## config.mk

```make
export PLATFORM = ihp-sg13g2
export DESIGN_NAME = regfile_mp
export DESIGN_NICKNAME = d
export VERILOG_FILES = /design/src/rtl/regfile_mp.sv
export SDC_FILE = /design/constraint.sdc
export NUM_CORES = 2
export LEC_CHECK = 0
export ABC_AREA = 1
export BUFFER_PORTS_ARGS = -buffer_cell sg13g2_buf_4
export CAP_MARGIN = 20
export CORE_UTILIZATION = 67
export CTS_CLUSTER_DIAMETER = 40
export CTS_CLUSTER_SIZE = 7
export DETAILED_ROUTE_END_ITERATION = 7
export GPL_TIMING_DRIVEN = 0
export MAX_ROUTING_LAYER = Metal4
export PLACE_DENSITY = 0.83
export RECOVER_POWER = 25
export SLEW_MARGIN = 40
export SYNTH_ARGS = -nofsm -noshare
export SYNTH_HDL_FRONTEND = slang
export SYNTH_SLANG_ARGS = --single-unit
```

## constraint.sdc

```tcl
create_clock -name clk -period 4.06 [get_ports clk]
set_clock_uncertainty 0.2 [all_clocks]
set_input_delay 0.609 -clock clk [delete_from_list [all_inputs] [get_ports clk]]
set_output_delay 0.609 -clock clk [all_outputs]
set_load 0.02 [all_outputs]
```

## src/rtl/regfile_mp.sv

```systemverilog
// Multi-port general register file: NREAD combinational reads, two write ports,
// x0 hardwired to zero, same-cycle write bypass, per-register pending bits and a post-reset clear sequencer.
module regfile_mp #(
  parameter int WORD      = 32,
  parameter int REG_COUNT = 32,
  parameter int REG_SIZE  = 5,
  parameter int NREAD     = 2
) (
  input  logic                      clk,
  input  logic                      rst,
  output logic                      ready,
  input  logic [NREAD*REG_SIZE-1:0] raddr,
  output logic [NREAD*WORD-1:0]     rdata,
  output logic [NREAD-1:0]          rbusy,
  input  logic                      we0,
  input  logic [REG_SIZE-1:0]       waddr0,
  input  logic [WORD-1:0]           wdata0,
  input  logic                      we1,
  input  logic [REG_SIZE-1:0]       waddr1,
  input  logic [WORD-1:0]           wdata1,
  input  logic                      iss_valid,
  input  logic [REG_SIZE-1:0]       iss_addr
);

  typedef enum logic {CLEAR, RUN} state_t;

  localparam logic [REG_SIZE-1:0] LAST = REG_SIZE'(REG_COUNT - 1);

  state_t                state, state_next;
  logic [REG_SIZE-1:0]   cnt;
  logic [WORD-1:0]       grf [REG_COUNT];
  logic [REG_COUNT-1:0]  pend, pend_next;
  logic                  active, wen0, wen1;

  // Traffic is accepted only in RUN and never in a cycle where reset is asserted.
  assign active = (state == RUN) && !rst;
  assign wen0   = active && we0 && (waddr0 != '0);
  assign wen1   = active && we1 && (waddr1 != '0);
  assign ready  = (state == RUN);

  always_ff @(posedge clk) begin
    if (rst) state <= CLEAR;
    else     state <= state_next;
  end

  always_comb begin
    state_next = state;
    case (state)
      CLEAR:   if (cnt == LAST) state_next = RUN;
      RUN:     state_next = RUN;
      default: state_next = CLEAR;
    endcase
  end

  always_ff @(posedge clk) begin
    if (rst)                 cnt <= REG_SIZE'(1);
    else if (state == CLEAR) cnt <= cnt + REG_SIZE'(1);
  end

  // Port 1 is written last so it wins a same-address conflict.
  always_ff @(posedge clk) begin
    if (!rst) begin
      if (state == CLEAR) begin
        grf[cnt] <= '0;
      end else begin
        if (wen0) grf[waddr0] <= wdata0;
        if (wen1) grf[waddr1] <= wdata1;
      end
    end
  end

  // A new issue sets after the retiring writes clear, since the issuing writer is younger.
  always_comb begin
    pend_next = pend;
    if (wen0) pend_next[waddr0] = 1'b0;
    if (wen1) pend_next[waddr1] = 1'b0;
    if (active && iss_valid && (iss_addr != '0)) pend_next[iss_addr] = 1'b1;
    pend_next[0] = 1'b0;
  end

  always_ff @(posedge clk) begin
    if (rst) pend <= '0;
    else     pend <= pend_next;
  end

  for (genvar i = 0; i < NREAD; i++) begin : g_read
    logic [REG_SIZE-1:0] a;
    logic                hit0, hit1;

    assign a    = raddr[i*REG_SIZE +: REG_SIZE];
    assign hit1 = wen1 && (waddr1 == a);
    assign hit0 = wen0 && (waddr0 == a);

    assign rdata[i*WORD +: WORD] = (!active || (a == '0)) ? '0     :
                                   hit1                   ? wdata1 :
                                   hit0                   ? wdata0 :
                                                            grf[a];
    assign rbusy[i] = active && pend[a] && !hit0 && !hit1;
  end

endmodule

```

==> run metrics, run 1 <==
worst ep type=primary output; Num CTS Buffers=319; post-synth top area cell=dfrbpq_1; maximum clock path buffer count=4; total grt overflow=22; pre-CTS setup slack=-0.8742 ns; Die W=510.5 um; # rows=125; dpl hpwl=747400 um; GRT Util Overall=72.44%; hold_buf cts=0; YS warnings=1; Netlist cell types=33; sequential area share after synthesis=34.32%; Chip Height=510.5 um; Initial Utilization=67.46%; CTS sink cnt=1061; status=aborted with a tool error; Failed at=5_1_grt; placed instance area=0.1685 mm2; Ports=161; most instantiated cells after synthesis=nand2_2 (1901), a21oi_1 (1668), nand3_1 (1481), nand2_1 (1376), dfrbpq_1 (1061); #FFs+latches synth=1061; RD Place Congestion=1.173; post-synthesis instance area=0.1515 mm2; CTS root buf=buf_16; pin count of the biggest net entering global routing=17; post-synth top area share=34.32%; syn avg cell area=13.14 um2; Halt Reason=[ERROR GRT-0232] Routing congestion too high. Check the congestion heatmap in the GUI.; GR repair worst EP=rdata[38]; gate count after technology mapping=11530; number of H-tree levels=6; most common cell in the netlist=nand2_2; setup bufs post-CTS=0; Area contributors post-synth=dfrbpq_1 (34%), nand2_2 (14%), a21oi_1 (10%); Port Buf Inserts=102; most frequently used flop master after synthesis=dfrbpq_1
==> logic make-up after synthesis <==
logic type / after synthesis / share of synthesized area (%)
AOI/OAI and AO/OA: 2827 / 17.29
xor gates and xnor gates: 21 / 0.2012
buffers and inverters: 1742 / 13.27
DFF: 1061 / 34.32
other: 1 / 0.004792
and+or+nand+nor: 5877 / 34.93
==> routing by layer <==
layer   track usage (%)  GRT overflow
Metal3            77.78            22
Metal2            80.98             0
Metal4            57.32             0
Metal5                -             -
==> repair_timing <==
action / 4_1_cts
endpoints found under the hold margin: 0
pin swaps: 2
setup endpoints to repair: 66
gates resized for setup: 117
==> per-stage QoR <==
stage	cells	TNS (ns)
4_1_cts	14260	-0.1202
3_5_place_dp	13770	-23.16
2_1_floorplan	12590	0
3_3_place_gp	12690	-0.1044
==> run 2: changes to the inputs <==
--- a/config.mk
+++ b/config.mk
@@ -8,13 +8,10 @@
 export ABC_AREA = 1
 export BUFFER_PORTS_ARGS = -buffer_cell sg13g2_buf_4
 export CAP_MARGIN = 20
-export CORE_UTILIZATION = 67
-export CTS_CLUSTER_DIAMETER = 40
-export CTS_CLUSTER_SIZE = 7
+export CORE_UTILIZATION = 40
 export DETAILED_ROUTE_END_ITERATION = 7
 export GPL_TIMING_DRIVEN = 0
-export MAX_ROUTING_LAYER = Metal4
-export PLACE_DENSITY = 0.83
+export PLACE_DENSITY_LB_ADDON = 0.15
 export RECOVER_POWER = 25
 export SLEW_MARGIN = 40
 export SYNTH_ARGS = -nofsm -noshare
==> run metrics, run 2 <==
placed instance area=0.1685 mm2 (unchanged); initial antenna violation count=8; Area contributors post-synth=dfrbpq_1 (34%), nand2_2 (14%), a21oi_1 (10%); violations in the final reports=max-fanout violations, negative setup slack; Total Nets Final=14050; Ports=161 (unchanged); syn avg cell area=13.14 um2 (unchanged); RSZ-0062 raised after global routing=no; fmax=231.9 MHz; wire length of the first global-routing pass=1080000 um; #FFs+latches synth=1061 (unchanged); Chip Height=650.4 um (+27%); Final Instance Area=0.1764 mm2; initial drt markers=20360; most instantiated cells after synthesis=nand2_2 (1901), a21oi_1 (1668), nand3_1 (1481), nand2_1 (1376), dfrbpq_1 (1061); post-synth top area cell=dfrbpq_1; DRT Pass-1 Iters=8; total wire length=868100 um; placed insts=13770 (unchanged); Largest register FFs=1024; most common cell in the netlist=nand2_2; worst-skew pair later-pin latency=0.47 ns; largest registers=grf x1024, pend x31, cnt x5; worst vdd ir=15.72 mV; Core Region=0.3765 mm2; Hold Fails Final Rpt=0; most flop-heavy register=grf; DR vias=108200; vias in the first global route=92420; sequential area share after synthesis=34.32% (unchanged); minimum clock period after layout=4.313 ns; DRT antenna net count=0; Metal4 GRT Util=12.67%; Max-slew headroom=41.65%; Clock transition at path regs=0.03 ns; Num CTS Buffers=182 (-43%); Port Buf Inserts=102 (unchanged); YS warnings=1 (unchanged); Residual DRC=0; num tapcells=0; Net Sw Frac=22.27%; GRT Util Overall=25.33%; post-synthesis instance area=0.1515 mm2 (unchanged); crit share post-route=106.2%; RD Place Congestion=0.8113 (-31%); most frequently used flop master after synthesis=dfrbpq_1; status=complete, but fails checks; setup ws final=-0.2531 ns; gate count after technology mapping=11530 (unchanged); Hold WC Path Type=register to register; Netlist cell types=33 (unchanged); Clock power frac=38.6%; final cell count without fillers=13990; Max Slew Vio Count=0; GRT busiest layer=Metal2; Die W=650.4 um (+27%); Arrival @ worst endpoint=3.50 ns; Metal3 layer usage reported by global route=37.99%; pre-CTS setup slack=-0.9725 ns (-0.09821 ns); Req. time, crit path=3.25 ns; Net Sw Power=6.137 mW; Hold Slack=0.08880 ns; power per cell area=156.2 mW/mm2; startpoint types=input port; final setup fails=73; share of layout cells above drive strength 1=22.14%; CP Class=input port to primary output; most common library cell in the layout ignoring fill and taps=nand2_2; Pwr Total=27.56 mW; max-fanout violation count=6; Seq pwr share=51.6%; CTS sink cnt=1061 (unchanged); Worst setup EP type=primary output; maximum clock path buffer count=4 (unchanged); max-cap violation count=0; wire per inst=62.06 um; Metal4 routed WL=181700 um; Metal2 usage=47.19%; pin count of the biggest net entering global routing=17; number of H-tree levels=5 (-1); wire length on Metal2=281300 um; area grow syn2layout=16.43%; most frequent cells in the layout=nand2_2 (1801), a21oi_1 (1632), buf_1 (1497), nand3_1 (1481), nand2_1 (1476); critical path fanouts, max=8; Die ar.=0.4230 mm2; post-synth top area share=34.32% (unchanged); vias per cell=7.738; Pint=21.40 mW; # rows=162 (+30%); Initial Utilization=40.23% (-27 points); CTS tree=built; combinational share of power=9.8%; dpl hpwl=740900 um (-0.87%); actual slew at the worst max-slew pin=1.463 ns; Lkg Pwr=13390 nW; Metal3 wire len=334700 um; total grt overflow=0; CTS root buf=buf_16
[run 2: stage by stage]
stage	setup TNS, ns	util [%]
after CTS	0	47.18
after global routing	0	46.81
after global placement	-2.231	42.67
after detailed placement	-38.80	44.75
after floorplan	0	-
final	-6.580	46.84
[run 2: final timing paths]
path	startpoint	slack, ns	to	cells after the start
max	raddr[5]	-0.25	rdata[62]	13
min	grf[0][16]	0.09	grf[0][16]	1
max reg2reg	ready	-0.01	grf[20][0]	17
min reg2reg	grf[0][16]	0.09	grf[0][16]	1
[run 2: area by class of cell]
cell class | count | area (um2)
inverter | 432 | 2371
buffer | 1310 | 16560
tie | 1061 | 7700
clock buffer | 188 | 8506
multi-input combinational | 8725 | 79500
fill | 23590 | 200200
sequential | 1061 | 51980
antenna | 25 | 136.1
timing repair buffer | 1186 | 9624
[run 2: cell families after synthesis]
group                     count (synthesis)  synth area share (%)
and+or+nand+nor                        5877                 34.93
AOI/OAI and AO/OA                      2827                 17.29
other                                     1              0.004792
buffers and inverters                  1742                 13.27
DFF                                    1061                 34.32
xor gates and xnor gates                 21                0.2012
[run 2: metal layers]
| layer | share of wire [%] | vias up |
|---|---|---|
| Metal5 | 8.1 | - |
| Metal4 | 21 | 3745 |
| Metal3 | 39 | 12950 |
| Metal2 | 32 | 48680 |
| Metal1 | - | 42880 |
[run 2: critical path, cell delays in order]
cell and delay (ns):
buf_2 0.10, buf_4 0.21, buf_2 0.18, buf_1 0.25, buf_1 0.60, a21oi_1 0.19, o21ai_1 0.08, a21oi_2 0.15
nor2_1 0.45, a21oi_1 0.25, nand2_1 0.11, a21oi_1 0.17, buf_4 0.13
[run 2: power by group through the flow]
| stage | logic [mW] | clock network, mW | registers (mW) |
|---|---|---|---|
| floorplan | 0.965 | 0 | 14.3 |
| global placement | 2.14 | 0 | 14.3 |
| detailed placement | 2.41 | 0 | 14.3 |
| CTS | 2.44 | 10.4 | 14.2 |
| global route | 2.55 | 10.9 | 14.2 |
| finish | 2.70 | 10.6 | 14.2 |
[run 2: what timing repair did]
| action | CTS | global route |
|---|---|---|
| endpoints found under the setup margin | 66 | 51 |
| resized for setup | 176 | 56 |
| pin swaps | 8 | 7 |
| hold buffers | 0 | 0 |
| setup buffers | 0 | 1 |
Note: power is estimated with default switching activity, not from simulation.
